The PDK used here is IHP SG13G2 with a modified .lib file: the timing, capacitance and power values were changed, while the .lef, .gds and wire RC files are unchanged. All results below are for the modified .lib, and differ from what the original PDK gives.

### config.mk
export PLATFORM = ihp-sg13g2
export DESIGN_NAME = anton_neopixel_bus_arbiter
export DESIGN_NICKNAME = d
export VERILOG_FILES = /design/src/rtl/anton_neopixel_bus_arbiter.sv
export SDC_FILE = /design/constraint.sdc
export NUM_CORES = 1
export LEC_CHECK = 0
export ABC_AREA = 1
export BUFFER_PORTS_ARGS = -buffer_cell sg13g2_buf_2
export CAP_MARGIN = 20
export CORE_MARGIN = 22
export CORE_UTILIZATION = 43
export CTS_BUF_LIST = sg13g2_buf_16
export DETAILED_ROUTE_END_ITERATION = 8
export LIB_FILES = /design/modified/sg13g2_stdcell_typ_1p20V_25C.lib
export PLACE_DENSITY = 0.77
export SKIP_CTS_REPAIR_TIMING = 1
export SLEW_MARGIN = 20
export SYNTH_ARGS = -nofsm -noshare
export SYNTH_HDL_FRONTEND = slang
export SYNTH_SLANG_ARGS = --single-unit
### constraint.sdc
create_clock -name busClk -period 1 [get_ports busClk]
set_input_delay 0.2 -clock busClk [delete_from_list [all_inputs] [get_ports busClk]]
set_output_delay 0.2 -clock busClk [all_outputs]
set_load 0.03 [all_outputs]
### src/rtl/anton_neopixel_bus_arbiter.sv
// Two-requester arbiter for the byte-wide neopixel register/pixel bus.
// m0 is the CPU bridge and m1 is the animation/DMA engine. Each granted request
// becomes one single-beat read or write on the bus. Every output is registered.
//
// Handshake: a requester raises mXReq with mXWrite/mXAddr/mXDataIn and holds
// them stable until mXAck. mXAck is a one-cycle pulse. In the cycle after its
// ack, the requester must drop mXReq or replace the payload. The arbiter only
// samples requests in IDLE, so changes from a requester that has not been
// granted are ignored until then.
module anton_neopixel_bus_arbiter #(
  parameter bit ROUND_ROBIN = 1'b1,
  parameter bit GUARD_REGS  = 1'b1
) (
  input  logic        busClk,
  input  logic        busResetN,
  input  logic        m0Req,
  input  logic        m0Write,
  input  logic [13:0] m0Addr,
  input  logic [7:0]  m0DataIn,
  output logic        m0Ack,
  input  logic        m1Req,
  input  logic        m1Write,
  input  logic [13:0] m1Addr,
  input  logic [7:0]  m1DataIn,
  output logic        m1Ack,
  output logic [7:0]  rdData,
  output logic        m1Err,
  output logic        busy,
  output logic [13:0] busAddr,
  output logic [7:0]  busDataIn,
  output logic        busWrite,
  output logic        busRead,
  input  logic [7:0]  busDataOut,
  output logic [1:0]  dbgState
);

  typedef enum logic [1:0] {
    S_IDLE    = 2'd0,
    S_ISSUE   = 2'd1,
    S_CAPTURE = 2'd2,
    S_ACK     = 2'd3
  } state_t;

  state_t      r_state;
  state_t      w_state_next;

  // Transaction latched at grant time. r_id: 0 = m0, 1 = m1.
  logic        r_id;
  logic        r_write;
  logic        r_guard;
  logic [13:0] r_addr;
  logic [7:0]  r_data;
  logic        r_last_grant;

  logic [7:0]  r_rd_data;
  logic        r_m0_ack;
  logic        r_m1_ack;
  logic        r_m1_err;
  logic        r_busy;
  logic        r_bus_write;
  logic        r_bus_read;

  logic        w_any_req;
  logic        w_win;
  logic        w_win_write;
  logic        w_win_guard;
  logic        w_grant;
  logic [13:0] w_win_addr;
  logic [7:0]  w_win_data;

  // Choose a winner and steer its payload. A tie goes to the requester that was not granted last, or always to m0 when round robin is disabled.
  always_comb begin
    w_any_req = m0Req | m1Req;
    if (m0Req && m1Req) begin
      w_win = ROUND_ROBIN ? ~r_last_grant : 1'b0;
    end else begin
      w_win = m1Req;
    end
    w_win_write = w_win ? m1Write  : m0Write;
    w_win_addr  = w_win ? m1Addr   : m0Addr;
    w_win_data  = w_win ? m1DataIn : m0DataIn;
    // An m1 write into register space (addr[13]) is acknowledged but never reaches the bus.
    w_win_guard = GUARD_REGS & w_win & w_win_write & w_win_addr[13];
    w_grant     = (r_state == S_IDLE) & w_any_req;
  end

  // Next-state logic. ISSUE, CAPTURE and ACK each last exactly one cycle.
  always_comb begin
    w_state_next = r_state;
    case (r_state)
      S_IDLE:    if (w_any_req) w_state_next = S_ISSUE;
      S_ISSUE:   w_state_next = r_write ? S_ACK : S_CAPTURE;
      S_CAPTURE: w_state_next = S_ACK;
      S_ACK:     w_state_next = S_IDLE;
      default:   w_state_next = S_IDLE;
    endcase
  end

  // State register. Reset abandons any transaction in flight.
  always_ff @(posedge busClk or negedge busResetN) begin
    if (!busResetN) r_state <= S_IDLE;
    else            r_state <= w_state_next;
  end

  // Latched transaction, registered bus strobes, acks and read data.
  always_ff @(posedge busClk or negedge busResetN) begin
    if (!busResetN) begin
      r_id         <= 1'b0;
      r_write      <= 1'b0;
      r_guard      <= 1'b0;
      r_addr       <= '0;
      r_data       <= '0;
      r_last_grant <= 1'b1;
      r_rd_data    <= '0;
      r_m0_ack     <= 1'b0;
      r_m1_ack     <= 1'b0;
      r_m1_err     <= 1'b0;
      r_busy       <= 1'b0;
      r_bus_write  <= 1'b0;
      r_bus_read   <= 1'b0;
    end else begin
      r_bus_write <= 1'b0;
      r_bus_read  <= 1'b0;
      r_m0_ack    <= 1'b0;
      r_m1_ack    <= 1'b0;
      r_m1_err    <= 1'b0;
      r_busy      <= (w_state_next != S_IDLE);
      if (w_grant) begin
        r_id         <= w_win;
        r_write      <= w_win_write;
        r_guard      <= w_win_guard;
        r_addr       <= w_win_addr;
        r_data       <= w_win_data;
        r_last_grant <= w_win;
        r_bus_write  <= w_win_write & ~w_win_guard;
        r_bus_read   <= ~w_win_write;
      end
      if (w_state_next == S_ACK) begin
        r_m0_ack <= ~r_id;
        r_m1_ack <= r_id;
        r_m1_err <= r_guard;
      end
      // The neopixel module registers busDataOut, so it becomes valid during CAPTURE.
      if (r_state == S_CAPTURE) r_rd_data <= busDataOut;
    end
  end

  assign m0Ack     = r_m0_ack;
  assign m1Ack     = r_m1_ack;
  assign m1Err     = r_m1_err;
  assign rdData    = r_rd_data;
  assign busy      = r_busy;
  assign busAddr   = r_addr;
  assign busDataIn = r_data;
  assign busWrite  = r_bus_write;
  assign busRead   = r_bus_read;
  assign dbgState  = r_state;

endmodule
### ihp-sg13g2_excerpts/config.mk
# From ihp-sg13g2/config.mk (excerpt)
# The design's config.mk overrides what is set with ?=.
export DONT_USE_CELLS += \
sg13g2_lgcp_1 \
sg13g2_sighold \
sg13g2_slgcp_1 \
sg13g2_dfrbp_2
export IO_PLACER_V ?= Metal2
export IO_PLACER_H ?= Metal3
export MIN_ROUTING_LAYER    ?= Metal2
export MAX_ROUTING_LAYER    ?= Metal5
### ihp-sg13g2_excerpts/tech.lef
# From ihp-sg13g2/lef/sg13g2_tech.lef (excerpt)
LAYER Metal1
  TYPE ROUTING ;
  DIRECTION HORIZONTAL ;
  PITCH 0.42 ;
  WIDTH 0.16 ;
END Metal1
LAYER Metal2
  TYPE ROUTING ;
  DIRECTION VERTICAL ;
  PITCH 0.48 ;
  WIDTH 0.20 ;
END Metal2
LAYER Metal3
  TYPE ROUTING ;
  DIRECTION HORIZONTAL ;
  PITCH 0.42 ;
  WIDTH 0.20 ;
END Metal3
LAYER Metal4
  TYPE ROUTING ;
  DIRECTION VERTICAL ;
  PITCH 0.48 ;
  WIDTH 0.20 ;
END Metal4
LAYER Metal5
  TYPE ROUTING ;
  DIRECTION HORIZONTAL ;
  PITCH 0.42 ;
  WIDTH 0.20 ;
END Metal5
# From ihp-sg13g2/lef/sg13g2_stdcell.lef (excerpt)
SITE CoreSite
  CLASS CORE ;
  SIZE 0.48 BY 3.78 ;
END CoreSite
### ihp-sg13g2_excerpts/setRC.tcl
# From ihp-sg13g2/setRC.tcl (excerpt)
# kohm/um and pF/um, for estimates until the routed wires are extracted.
set_layer_rc -layer Metal2 -resistance 2.53519E-03 -capacitance 1.69121E-04
set_layer_rc -layer Metal3 -resistance 1.54329E-03 -capacitance 1.82832E-04
set_layer_rc -layer Metal4 -resistance 6.31424E-04 -capacitance 1.66454E-04
set_layer_rc -layer Metal5 -resistance 6.84051E-04 -capacitance 8.57431E-05
set_wire_rc -signal -resistance 2.07259E-03 -capacitance 1.73072E-04
set_wire_rc -clock -resistance 2.48603E-03 -capacitance 1.44812E-04
### ihp-sg13g2_excerpts/modified/cells.lib
/* modified .lib (not the original values) */
/* An excerpt, not the whole library; the values are the modified ones that the flow read. It holds,
   for a selection of cell families, the type with the most instances after synthesis of run 1. Some
   cells of the worst setup path after synthesis of run 1 are included. Some of that path's arcs
   have their delay table, with only the index points near the path's slews and loads. Of an arc's
   conditions, only those that set its delay on the path are kept. The other tables are samples, cut
   to their first index points. Other cells, attributes and tables are omitted. */
/* /design/modified/sg13g2_stdcell_typ_1p20V_25C.lib (modified) */
library (sg13g2_stdcell_typ_1p20V_25C) {
  delay_model : table_lookup;
  capacitive_load_unit (1,pf);
  leakage_power_unit : "1pW";
  time_unit : "1ns";
  voltage_unit : "1V";
  input_threshold_pct_fall : 50;
  input_threshold_pct_rise : 50;
  nom_voltage : 1.2;
  output_threshold_pct_fall : 50;
  output_threshold_pct_rise : 50;
  slew_lower_threshold_pct_fall : 20;
  slew_lower_threshold_pct_rise : 20;
  slew_upper_threshold_pct_fall : 80;
  slew_upper_threshold_pct_rise : 80;
  power_lut_template (POWER_7x7ds1) {
    variable_1 : input_transition_time;
    variable_2 : total_output_net_capacitance;
  }
  lu_table_template (TIMING_DELAY_7x7ds1) {
    variable_1 : input_net_transition;
    variable_2 : total_output_net_capacitance;
  }
  power_lut_template (passive_POWER_7x1ds1) {
    variable_1 : input_transition_time;
  }
  cell (sg13g2_a21oi_1) {
    area : 9.072;
    cell_leakage_power : 68.6862;
    pin (Y) {
      direction : "output";
      function : "!((A1*A2)+B1)";
      timing () {
        related_pin : "A1";
        timing_sense : negative_unate;
        timing_type : combinational;
        cell_rise (TIMING_DELAY_7x7ds1) {
          index_1 ("0.0186, 0.0966");
          index_2 ("0.001, 0.0234");
          values ( \
            "0.0797473, 0.303795", \
            "0.123501, 0.358975" \
          );
        }
      }
    }
    pin (A1) {
      direction : "input";
      capacitance : 0.0029235;
      rise_capacitance : 0.00289634;
      fall_capacitance : 0.00295066;
    }
    pin (A2) {
      direction : "input";
      capacitance : 0.00295801;
      rise_capacitance : 0.00300295;
      fall_capacitance : 0.00291307;
    }
    pin (B1) {
      direction : "input";
      capacitance : 0.00279194;
      rise_capacitance : 0.00286034;
      fall_capacitance : 0.00272356;
    }
  }
  cell (sg13g2_buf_8) {
    area : 23.5872;
    cell_leakage_power : 263.222;
    pin (X) {
      direction : "output";
      function : "A";
      timing () {
        related_pin : "A";
        timing_sense : positive_unate;
        timing_type : combinational;
        cell_fall (TIMING_DELAY_7x7ds1) {
          index_1 ("0.0186, 0.0966");
          index_2 ("0.001, 0.1872, 0.312");
          values ( \
            "0.0939308, 0.19159, 0.24481", \
            "0.149295, 0.248757, 0.302066" \
          );
        }
      }
    }
    pin (A) {
      direction : "input";
      capacitance : 0.00796618;
      rise_capacitance : 0.00809923;
      fall_capacitance : 0.00783313;
    }
  }
  cell (sg13g2_dfrbpq_1) {
    area : 48.9888;
    cell_leakage_power : 408.413;
    pin (Q) {
      direction : "output";
      function : "IQ";
      timing () {
        related_pin : "CLK";
        timing_sense : non_unate;
        timing_type : rising_edge;
        cell_fall (TIMING_DELAY_7x7ds1) {
          index_1 ("0.0186, 0.0966");
          index_2 ("0.0234, 0.039, 0.0648");
          values ( \
            "0.192389, 0.224233, 0.27679", \
            "0.227105, 0.259075, 0.311605" \
          );
        }
      }
    }
    pin (CLK) {
      direction : "input";
      capacitance : 0.00354519;
      rise_capacitance : 0.00380077;
      fall_capacitance : 0.00324701;
      internal_power () {
        rise_power (passive_POWER_7x1ds1) {
          index_1 ("0.0186, 0.0966, 0.174");
          values ( \
            "0.00706995, 0.00682272, 0.00683962" \
          );
        }
      }
    }
    pin (D) {
      direction : "input";
      capacitance : 0.00181711;
      rise_capacitance : 0.0018042;
      fall_capacitance : 0.00183004;
    }
    pin (RESET_B) {
      direction : "input";
      capacitance : 0.00651092;
      rise_capacitance : 0.00652364;
      fall_capacitance : 0.00650033;
    }
    ff (IQ,IQN) {
      clear : "RESET_B'";
      clocked_on : "CLK";
      next_state : "D";
    }
  }
  cell (sg13g2_inv_1) {
    area : 5.4432;
    cell_leakage_power : 33.3917;
    pin (Y) {
      direction : "output";
      function : "!(A)";
      timing () {
        related_pin : "A";
        timing_sense : negative_unate;
        timing_type : combinational;
        cell_rise (TIMING_DELAY_7x7ds1) {
          index_1 ("0.0186, 0.0966, 0.174");
          index_2 ("0.001, 0.0234");
          values ( \
            "0.0224155, 0.0925376", \
            "0.0434184, 0.138843", \
            "0.0539106, 0.175523" \
          );
        }
      }
    }
    pin (A) {
      direction : "input";
      capacitance : 0.00246601;
      rise_capacitance : 0.00251051;
      fall_capacitance : 0.00242151;
    }
  }
  cell (sg13g2_inv_4) {
    area : 10.8864;
    pin (Y) {
      direction : "output";
      function : "!(A)";
      timing () {
        related_pin : "A";
        timing_sense : negative_unate;
        timing_type : combinational;
        cell_fall (TIMING_DELAY_7x7ds1) {
          index_1 ("0.174, 0.3294");
          index_2 ("0.001, 0.0936");
          values ( \
            "0.043528, 0.165273", \
            "0.0543417, 0.220676" \
          );
        }
      }
    }
    pin (A) {
      direction : "input";
      capacitance : 0.00965015;
      rise_capacitance : 0.00982318;
      fall_capacitance : 0.00947703;
    }
  }
  cell (sg13g2_mux2_1) {
    area : 18.144;
    cell_leakage_power : 105.926;
    pin (X) {
      direction : "output";
      function : "(!S*A0)+(S*A1)";
      timing () {
        related_pin : "A0";
        timing_sense : positive_unate;
        timing_type : combinational;
        cell_rise (TIMING_DELAY_7x7ds1) {
          index_1 ("0.0186, 0.0966, 0.174");
          index_2 ("0.001, 0.0234");
          values ( \
            "0.0738744, 0.139909", \
            "0.107082, 0.173428", \
            "0.12968, 0.196861" \
          );
        }
      }
    }
    pin (A0) {
      direction : "input";
      capacitance : 0.00247469;
      rise_capacitance : 0.00251248;
      fall_capacitance : 0.00243689;
    }
    pin (A1) {
      direction : "input";
      capacitance : 0.0025673;
      rise_capacitance : 0.00260494;
      fall_capacitance : 0.00252966;
    }
    pin (S) {
      direction : "input";
      capacitance : 0.00449478;
      rise_capacitance : 0.00453597;
      fall_capacitance : 0.00445359;
    }
  }
  cell (sg13g2_nand2_1) {
    area : 7.2576;
    cell_leakage_power : 51.1847;
    pin (Y) {
      direction : "output";
      function : "!(A*B)";
      timing () {
        related_pin : "A";
        timing_sense : negative_unate;
        timing_type : combinational;
        cell_rise (TIMING_DELAY_7x7ds1) {
          index_1 ("0.0186, 0.0966");
          index_2 ("0.001, 0.0234");
          values ( \
            "0.0372575, 0.142451", \
            "0.0716772, 0.212401" \
          );
        }
      }
      internal_power () {
        related_pin : "B";
        rise_power (POWER_7x7ds1) {
          index_1 ("0.0186, 0.0966");
          index_2 ("0.001, 0.0234, 0.039");
          values ( \
            "0.00168797, 0.00181564, 0.00179428", \
            "0.00155596, 0.00169785, 0.00170234" \
          );
        }
      }
    }
    pin (A) {
      direction : "input";
      capacitance : 0.00375171;
      rise_capacitance : 0.00380593;
      fall_capacitance : 0.00369749;
    }
    pin (B) {
      direction : "input";
      capacitance : 0.00387156;
      rise_capacitance : 0.00402484;
      fall_capacitance : 0.00371826;
    }
  }
  cell (sg13g2_nor2_1) {
    area : 7.2576;
    cell_leakage_power : 64.6803;
    pin (Y) {
      direction : "output";
      function : "!(A+B)";
    }
    pin (A) {
      direction : "input";
      capacitance : 0.00337515;
      rise_capacitance : 0.00334352;
      fall_capacitance : 0.00340679;
    }
    pin (B) {
      direction : "input";
      capacitance : 0.00324016;
      rise_capacitance : 0.00332197;
      fall_capacitance : 0.00315833;
    }
  }
  cell (sg13g2_nor2_2) {
    area : 10.8864;
    pin (Y) {
      direction : "output";
      function : "!(A+B)";
      timing () {
        related_pin : "B";
        timing_sense : negative_unate;
        timing_type : combinational;
        cell_rise (TIMING_DELAY_7x7ds1) {
          index_1 ("0.0186, 0.0966");
          index_2 ("0.001, 0.0234, 0.039, 0.0648");
          values ( \
            "0.0422428, 0.135071, 0.197166, 0.298875", \
            "0.0701555, 0.181209, 0.244698, 0.34712" \
          );
        }
      }
    }
    pin (A) {
      direction : "input";
      capacitance : 0.00644169;
      rise_capacitance : 0.00639094;
      fall_capacitance : 0.00649243;
    }
    pin (B) {
      direction : "input";
      capacitance : 0.0062208;
      rise_capacitance : 0.00638374;
      fall_capacitance : 0.00605784;
    }
  }
  cell (sg13g2_o21ai_1) {
    area : 9.072;
    cell_leakage_power : 64.5864;
    pin (Y) {
      direction : "output";
      function : "!((A1+A2)*B1)";
      timing () {
        related_pin : "B1";
        timing_sense : negative_unate;
        timing_type : combinational;
        when : "(!A1 * A2)";
        cell_fall (TIMING_DELAY_7x7ds1) {
          index_1 ("0.0186, 0.0966, 0.174");
          index_2 ("0.001, 0.0234");
          values ( \
            "0.0271739, 0.111625", \
            "0.0456736, 0.146765", \
            "0.0554973, 0.176806" \
          );
        }
      }
      internal_power () {
        related_pin : "B1";
        rise_power (POWER_7x7ds1) {
          index_1 ("0.0186, 0.0966");
          index_2 ("0.001, 0.0234, 0.039");
          values ( \
            "0.00100116, 0.00130476, 0.00130026", \
            "0.000910496, 0.00116523, 0.00118827" \
          );
        }
      }
    }
    pin (A1) {
      direction : "input";
      capacitance : 0.00424815;
      rise_capacitance : 0.00436487;
      fall_capacitance : 0.00413144;
    }
    pin (A2) {
      direction : "input";
      capacitance : 0.00420916;
      rise_capacitance : 0.0044447;
      fall_capacitance : 0.00397361;
    }
    pin (B1) {
      direction : "input";
      capacitance : 0.00404413;
      rise_capacitance : 0.00415752;
      fall_capacitance : 0.00393075;
    }
  }
  cell (sg13g2_or3_1) {
    area : 12.7008;
    cell_leakage_power : 82.9076;
    pin (X) {
      direction : "output";
      function : "(A+B+C)";
      timing () {
        related_pin : "A";
        timing_sense : positive_unate;
        timing_type : combinational;
        cell_rise (TIMING_DELAY_7x7ds1) {
          index_1 ("0.0186, 0.0966");
          index_2 ("0.001, 0.0234, 0.039");
          values ( \
            "0.0639108, 0.130875, 0.174148", \
            "0.104388, 0.171742, 0.214976" \
          );
        }
      }
    }
    pin (A) {
      direction : "input";
      capacitance : 0.00274988;
      rise_capacitance : 0.0027611;
      fall_capacitance : 0.00273868;
    }
    pin (B) {
      direction : "input";
      capacitance : 0.00267929;
      rise_capacitance : 0.00271824;
      fall_capacitance : 0.00264033;
    }
    pin (C) {
      direction : "input";
      capacitance : 0.00254726;
      rise_capacitance : 0.00264935;
      fall_capacitance : 0.00244519;
    }
  }
}
Results with the modified .lib:
Yosys cells after proc, flatten, opt, wreduce, memory -nomap -nowiden
Index checks and enable logic that the tools add are counted.
{"block": "totals", "reg_bits": 42, "input_bits": 58, "out_inout_bits": 38, "elab_cells": 42}
{"block": "op_classes", "eq_ne": 4, "n_mux": 12, "bitwise_logic": 9, "reduce_logical": 3}
{"operator": "two-way mux 14 bit", "n": 1}
{"operator": "two-way mux 1 bit", "n": 8}
{"operator": "two-way mux 8 bit", "n": 1}
{"operator": "one-hot mux 2 bit (4 select lines)", "n": 1}
{"operator": "equality test 2 bit (second input constant)", "n": 3}
{"operator": "AND 1 bit", "n": 4}
{"operator": "NOT 1 bit", "n": 4}
{"operator": "equality test 2 x 1 -> 1 bit (second input constant)", "n": 1}
{"operator": "zero test 2 bit", "n": 1}
{"operator": "two-way mux 2 bit", "n": 1}
{"operator": "nonzero test 2 bit", "n": 1}
{"operator": "logical AND 1 bit", "n": 1}
{"operator": "OR 1 bit", "n": 1}

Logic depth before layout (Yosys ltp)
Gate-level depths: netlist of run 1.
{"block": "depth", "word_depth": 8, "mapped_depth": 7}

Worst setup path before layout of run 1
Ideal clock, no wire load.
{"block": "synth_timing", "path_kind": "register -> register", "start": "register r_state[0], in the netlist dbgState[0]", "end": "register r_addr[10], in the netlist busAddr[10]", "arrival_ps": 944, "setup_slack_ps": -57, "path_stages_with_launch": 8, "cell_sequence": "dfrbpq_1 -> inv_1 -> o21ai_1 -> nor2_2 -> inv_4 -> buf_8 -> nand2_1 -> o21ai_1"}
{"block": "synth_via", "elab_chain_cells": 2}
{"element": "start: declaration", "line_no": "44", "rtl": "state_t r_state;"}
{"element": "start signal: assignment", "line_no": "102", "rtl": "else r_state <= w_state_next;"}
{"element": "zero test 2 bit", "line_no": "84", "rtl": "w_grant = (r_state == S_IDLE) & w_any_req;"}
{"element": "AND 1 bit", "line_no": "84"}
{"element": "end signal: assignment", "line_no": "132", "rtl": "r_addr <= w_win_addr;"}
{"element": "end: declaration", "line_no": "51", "rtl": "logic [13:0] r_addr;"}
No other way between the ends.
A chain may end at the register's enable or synchronous reset.

Worst setup path after layout of run 1
{"block": "layout_timing", "start": "register r_last_grant", "end": "register r_addr[10], in the netlist busAddr[10]"}
{"block": "layout_via", "elab_chain_cells": 3}
{"element": "start: declaration", "line_no": "53", "rtl": "logic r_last_grant;"}
{"element": "start signal: assignment", "line_no": "134", "rtl": "r_last_grant <= w_win;"}
{"element": "NOT 1 bit", "line_no": "75", "rtl": "w_win = ROUND_ROBIN ? ~r_last_grant : 1'b0;"}
{"element": "two-way mux 1 bit", "line_no": "74", "rtl": "if (m0Req && m1Req) begin"}
{"element": "two-way mux 14 bit", "line_no": "80", "rtl": "w_win_addr = w_win ? m1Addr : m0Addr;"}
No other way between the ends.

Use of the excerpt's cells after synthesis of run 1
{"cell": "o21ai_1", "n": 55, "total_area_um2": 499.0}
{"cell": "dfrbpq_1", "n": 42, "total_area_um2": 2057.5}
{"cell": "nand2_1", "n": 27, "total_area_um2": 196.0}
{"cell": "nor2_1", "n": 25, "total_area_um2": 181.4}
{"cell": "inv_1", "n": 10, "total_area_um2": 54.4}
{"cell": "mux2_1", "n": 8, "total_area_um2": 145.2}
{"cell": "buf_8", "n": 5, "total_area_um2": 117.9}
{"cell": "nor2_2", "n": 2, "total_area_um2": 21.8}
{"cell": "or3_1", "n": 1, "total_area_um2": 12.7}
{"cell": "inv_4", "n": 1, "total_area_um2": 10.9}
{"cell": "a21oi_1", "n": 1, "total_area_um2": 9.1}
{"cell": "other types (7)", "n": 13, "total_area_um2": 132.5}
{"cell": "total", "n": 190, "total_area_um2": 3438.3}

Slew, load and delay along the worst setup path after synthesis of run 1
Ideal clock, no wire load.
{"block": "synth_launch", "path_kind": "register -> register", "launch_clk_at_ns": 0.0000}
{"cell": "dfrbpq_1", "pins": "CLK -> Q", "edge_in_out": "rise -> fall", "in_slew_ns": 0.0000, "fanout": 3, "load_pF": 0.0389, "arc_delay_ns": 0.2158, "out_arrival_ns": 0.2158}
{"cell": "inv_1", "pins": "A -> Y", "edge_in_out": "fall -> rise", "in_slew_ns": 0.1148, "fanout": 2, "load_pF": 0.0075, "arc_delay_ns": 0.0753, "out_arrival_ns": 0.2910}
{"cell": "o21ai_1", "pins": "B1 -> Y", "edge_in_out": "rise -> fall", "in_slew_ns": 0.0609, "fanout": 2, "load_pF": 0.0098, "arc_delay_ns": 0.0737, "out_arrival_ns": 0.3648}
{"cell": "nor2_2", "pins": "B -> Y", "edge_in_out": "fall -> rise", "in_slew_ns": 0.0660, "fanout": 6, "load_pF": 0.0385, "arc_delay_ns": 0.2240, "out_arrival_ns": 0.5888}
{"cell": "inv_4", "pins": "A -> Y", "edge_in_out": "rise -> fall", "in_slew_ns": 0.2426, "fanout": 5, "load_pF": 0.0310, "arc_delay_ns": 0.0941, "out_arrival_ns": 0.6829}
{"cell": "buf_8", "pins": "A -> X", "edge_in_out": "fall -> fall", "in_slew_ns": 0.0704, "fanout": 10, "load_pF": 0.0384, "arc_delay_ns": 0.1505, "out_arrival_ns": 0.8334}
{"cell": "nand2_1", "pins": "A -> Y", "edge_in_out": "fall -> rise", "in_slew_ns": 0.0468, "fanout": 1, "load_pF": 0.0042, "arc_delay_ns": 0.0664, "out_arrival_ns": 0.8998}
{"cell": "o21ai_1", "pins": "B1 -> Y", "edge_in_out": "rise -> fall", "in_slew_ns": 0.0761, "fanout": 1, "load_pF": 0.0018, "arc_delay_ns": 0.0444, "out_arrival_ns": 0.9442}
{"block": "synth_path_end", "arrival_ns": 0.9442, "required_ns": 0.8868, "setup_slack_ns": -0.0574}

Results with the modified .lib:
==> impl_metrics.tcl, run 1 <==
set metrics [dict create \
    finalSetupTns_ns -0.206 \
    area_delta_synth_final_pct 53.1 \
    finalClockSkew_ns 0.00310 \
    syn_avg_cell_area_sq_um 18.1 \
    fin_crit_sh_pct 103 \
    tap_cells 0 \
    antenna_left 0 \
    firstDrtPassIters 4 \
    coreArea_sq_um 7760 \
    most-common-layout-cells "buf_2, o21ai_1, dfrbpq_1, nand2_1" \
    reg2reg_depth 6 \
    ys_seq_area_share_pct 59.8 \
    routedWlPerCell_um 25.8 \
    status "finished, violations left" \
    grt_start_max_net_pins 9 \
    post-place-cells 305 \
    place_congestion 0.543 \
    gr-usage-metal2_pct 16.5 \
    min_path_cells 2 \
    antenna_found_initial 0 \
    ios 96 \
    rsz0062_at_grt "yes" \
    fin_util_pct 67.8 \
    hold_viol 0 \
    avgViaCountPerCell 5.26 \
    io_buffer_count 95 \
    holdWs_ns 0.166 \
    rrSetupSlack_ns -0.03 \
    cts_max_level 3 \
    ir_drop_mv 9.65 \
    placed_area_sq_um 4590 \
    slew_headroom_pct 87.4 \
    setup_viol 19 \
    clk_path_buf_depth 2 \
    cts_tree "built" \
    synth_area_sq_um 3440 \
    min_to "rdData[1]" \
    groute.usage.overall_pct 6.42 \
    yosysWarnings 1 \
    hp-start "busDataOut[1]" \
    final.setup.worst_slack_ns -0.0265 \
    syn_inst 190 \
    num_rows 23 \
    fmax_mhz 974 \
    worst-setup-path-type "reg2reg" \
    synth-seq-cells 42 \
    critPathLaunchType "flop" \
    grt_pass1_vias 1813 \
    numCtsBuffers 9 \
    grt-ovfl-total 0 \
    fin_nets 380 \
    grt_first_pass_wirelength_um 12300 \
    busiest_layer "Metal2" \
    rr_endpoint "busAddr[10]" \
    timing.rr.start "r_last_grant" \
    cp_max_fo 6 \
    period_needed_ns 1.03 \
    syn-num-nets 248 \
    worstHoldPathType "in2reg" \
    drive_gt1_share_pct 48.8 \
    start_util_pct 44.3 \
    cp_data_arrival_time_ns 1.16 \
    drc_errors 0 \
    p_leak_nw 120 \
    fin_cells 326 \
    grtUsagemetal4_pct 0 \
    fill_cells 371 \
    violations "setup timing" \
    fin_area_sq_um 5270 \
    mostFrequentLayoutCell "buf_2" \
    grt_use_metal3_pct 10.0 \
    synth_cell_type_count 18 \
    insertion_delay_ns 0.25 \
    clk_pin_slew_worst_paths_ns 0.04 \
    slew_viol_final 0 \
    cap_violations 0 \
    cts_sinks 42 \
    vias 1716 \
    die_w_um 133 \
    seq_area_sq_um 2060 \
    cellPowerDensity_nw_per_um2 1210 \
    dpl.hpwl_um 6810 \
    die_h_um 133 \
    worstPathRequired_ns 1.14 \
    dieArea_sq_um 17800 \
    multi_input_area_sq_um 1200 \
    drtIter0Drc 109 \
    drv_fanout 0 \
    cts_root_buf "buf_16" \
    end_kind "flop" \
    antennaDiodeCount 0 \
    wirelength_um 8420 \
    worst_pin_slew_ns 0.315 \
]
## area by class of cell
cell class / instances / area share [%]
clock buffers: 9 / 7.75
clock inverters: 6 / 0.827
inverters: 12 / 1.55
multi-input cells: 126 / 22.8
flip-flops and latches: 42 / 39.1
repair buffers: 131 / 27.9
## power by group
group	total [mW]	switching [mW]	internal (mW)
Combinational	2.56	1.73	0.830
Clock	1.38	0.586	0.791
Sequential	2.42	0.263	2.16
Total	6.36	2.58	3.78
## through the flow
| stage | total power [mW] | setup slack (ns) |
|---|---|---|
| floorplan | 4.00 | -0.0243 |
| global placement | 4.78 | -0.164 |
| detailed placement | 4.84 | -0.206 |
| CTS | 6.25 | -0.0945 |
| global route | 6.72 | -0.135 |
| finish | 6.36 | -0.0265 |
## synth_stat cells
cell type / n / area, sq um
a21oi_1: 1 / 9.07
buf_2: 2 / 18.1
buf_4: 3 / 43.5
buf_8: 5 / 118
dfrbpq_1: 42 / 2060
inv_1: 10 / 54.4
inv_2: 1 / 7.26
inv_4: 1 / 10.9
mux2_1: 8 / 145
nand2_1: 27 / 196
nand2b_1: 1 / 9.07
nand3_1: 1 / 9.07
nor2_1: 25 / 181
nor2_2: 2 / 21.8
nor2b_1: 4 / 36.3
o21ai_1: 55 / 499
or2_1: 1 / 9.07
or3_1: 1 / 12.7
## worst max-delay path: stages (launching register included)
cell      delay, ns
dfrbpq_2       0.18
o21ai_1        0.15
buf_2          0.21
inv_4          0.07
buf_2          0.15
o21ai_1        0.09
o21ai_1        0.07
## state kept, by name (all words and copies together), names as in the netlist
register,flops
busAddr,14
busDataIn,8
busRead,1
busWrite,1
busy,1
dbgState,2
m0Ack,1
m1Ack,1
m1Err,1
r_guard,1
r_id,1
r_last_grant,1
r_write,1
rdData,8
## cell families (layout without fill, tap and decap cells)
group	after synthesis	in the layout	synth area share, %
and+or+nand+nor	62	62	13.8
muxes	8	8	4.22
DFF	42	42	59.8
buffers and inverters	22	158	7.34
AOI/OAI and AO/OA	56	56	14.8
## metal layers
metal / part of all wire, % / wire, um
Metal5: 0 / 0
Metal4: 0.97 / 82
Metal3: 44 / 3680
Metal2: 55 / 4660
## how the worst max path moves through the flow
| stage | from | to | cells past startpoint | slack, ns |
|---|---|---|---|---|
| 2_1_floorplan | dbgState[0] | busAddr[5] | 7 | -0.02 |
| 3_3_place_gp | m1Req | busAddr[0] | 6 | -0.16 |
| 3_5_place_dp | m0Req | busAddr[4] | 6 | -0.21 |
| 4_1_cts | dbgState[0] | busAddr[7] | 6 | -0.09 |
| 5_1_grt | r_last_grant | busAddr[7] | 6 | -0.13 |
| 6_report | r_last_grant | busAddr[10] | 6 | -0.03 |
(Power assumes the default switching activity.)
==> inputs of run 2 (changes only) <==
CORE_UTILIZATION = 51   (was 43)
PLACE_DENSITY = 0.86   (was 0.77)
clock period = 1.31 ns   (was 1 ns; I/O delays follow)
Results with the modified .lib:
==> run 2 against run 1 <==
  * The flow now finishes without violations
  * Largest cell class unchanged
  * Worst setup slack improved by 0.17 ns
  * Combinational power is 31% lower
  * Routed wire length fell by 5.4%
  * Core utilization increased by 8.5 points
  * Global-route usage grew 0.43 points
  * Power fell by 27%
==> impl_metrics.tcl, run 2 (synthesized netlist as in run 1, its figures left out) <==
set metrics [dict create \
    firstDrtPassIters 4 \
    fin_area_sq_um 4940 \
    p_switching_mw 1.89 \
    dr_wl_metal3_um 4020 \
    worstHoldPathType "in2reg" \
    p_leak_nw 79.3 \
    grt_pass1_vias 1756 \
    crit_path_top_delay_cell "buf_2" \
    drc_errors 0 \
    rrSetupSlack_ns 0.15 \
    hold_viol 0 \
    fill_cells 282 \
    coreArea_sq_um 6480 \
    cts_root_buf "buf_16" \
    p_clk_share_pct 22.5 \
    end_kind "flop" \
    cpMostUsedCell "o21ai_1" \
    critPathLaunchType "flop" \
    netSwitchingFraction_pct 40.7 \
    max_stage_delay_ns 0.31 \
    antenna_found_initial 0 \
    clk_path_buf_depth 2 \
    finalClockSkew_ns 0.00356 \
    die_h_um 126 \
    num_rows 21 \
    dieArea_sq_um 15900 \
    fin_nets 375 \
    worst-setup-path-type "reg2reg" \
    worst_pin_slew_ns 0.291 \
    cts_sinks 42 \
    drive_gt1_share_pct 40.8 \
    dpl.hpwl_um 6450 \
    grt-ovfl-total 0 \
    wirelength_um 7960 \
    slew_viol_final 0 \
    insertion_delay_ns 0.25 \
    finalSetupTns_ns 0 \
    grt_first_pass_wirelength_um 11700 \
    wl_metal2_um 3900 \
    ir_drop_mv 14.3 \
    tap_cells 0 \
    cap_violations 0 \
    metal4_wirelength_um 41 \
    grt_start_max_net_pins 9 \
    internal-power_mw 2.76 \
    setup_viol 0 \
    cts_tree "built" \
    period_needed_ns 1.16 \
    seqPwrFrac_pct 39.6 \
    placed_area_sq_um 4490 \
    cellPowerDensity_nw_per_um2 940 \
    area_delta_synth_final_pct 43.8 \
    place_congestion 0.602 \
    vias 1673 \
    die_w_um 126 \
    cts_max_level 3 \
    start_util_pct 53.1 \
    most-common-layout-cells "buf_2, o21ai_1, dfrbpq_1, nand2_1, nor2_1" \
    avgViaCountPerCell 5.21 \
    seq_area_sq_um 2060 \
    antenna_left 0 \
    slew_headroom_pct 88.4 \
    drv_fanout 0 \
    io_buffer_count 95 \
    fin_crit_sh_pct 88.7 \
    mostFrequentLayoutCell "buf_2" \
    antennaDiodeCount 0 \
    multi_input_area_sq_um 1130 \
    cp_data_arrival_time_ns 1.29 \
    status "finished clean" \
    clk_pin_slew_worst_paths_ns 0.04 \
    groute.usage.overall_pct 6.85 \
    path_cells "inv_1 -> o21ai_1 -> nor2_2 -> buf_2 -> o21ai_1 -> o21ai_1" \
    cp_max_fo 8 \
    numCtsBuffers 9 \
    p_comb_share_pct 37.9 \
    routedWlPerCell_um 24.8 \
    worstPathRequired_ns 1.44 \
    fmax_mhz 861 \
    largest_reg_flops 14 \
    ios 96 \
    drtIter0Drc 33 \
    rsz0062_at_grt "no" \
]
## run 2: cell types whose count changed in the layout (fill, tap and decap cells not counted), moves of 2 or more
cell,previous run,this run
nand2_2,5,0
nor2_1,12,25
buf_16,11,9
nor2_2,15,2
dfrbpq_1,40,42
buf_4,3,0
buf_8,15,8
inv_4,3,1
buf_2,98,104
dfrbpq_2,2,0
nand2_1,22,27
## run 2: power groups by stage
stage / Combinational (mW) / Clock [mW] / Sequential [mW]
final: 1.76 / 1.05 / 1.84
after global routing: 1.93 / 1.11 / 1.89
after CTS: 1.79 / 1.06 / 1.84
after detailed placement: 1.77 / 0 / 1.85
after global placement: 1.74 / 0 / 1.84
after floorplan: 0.700 / 0 / 2.31
## run 2: worst max-delay path, delay by kind of cell (launching register included)
family	cells	cell delay (ns)
AO/OA/AOI/OAI	3	0.25
buffers and inverters	2	0.37
flip-flops	1	0.18
AND/OR/NAND/NOR	1	0.23
## run 2: path summary, 6_finish.rpt
| check | startpoint | endpoint | depth (start not counted) |
|---|---|---|---|
| worst max-delay path | dbgState[0] | busAddr[12] | 6 |
| worst min-delay path | busDataOut[5] | rdData[5] | 2 |
| worst max register to register | dbgState[0] | busAddr[12] | 6 |
| worst min register to register | r_id | m0Ack | 1 |
| max in group asynchronous | busResetN | r_write | 3 |
| min in group asynchronous | busResetN | busAddr[7] | 1 |
## run 2: layer usage
layer,track usage (%),vias to the layer above,part of all wire (%)
Metal3,12.1,15,51
Metal4,0,0,0.51
Metal2,15.7,734,49
Metal1,-,924,-
Metal5,0,-,0
## run 2: through the flow
step           instances  total power, mW  setup WS [ns]  hold slack (ns)  util [%]
2_1_floorplan        190             3.01          0.253            0.248         -
3_3_place_gp         306             3.57         0.0234            0.261      69.4
3_5_place_dp         306             3.62         0.0294            0.270      69.4
4_1_cts              321             4.69          0.138            0.217      76.3
5_1_grt              321             4.92         0.0226            0.213      76.3
6_report             321             4.65          0.148            0.226      76.3
## run 2: area by class of cell
type | count | share of cell area (%)
timing repair buffer | 126 | 25.0
clock inverter | 6 | 0.881
clock buffer | 9 | 8.26
inverter | 12 | 1.47
sequential | 42 | 41.6
multi-input combinational | 126 | 22.8
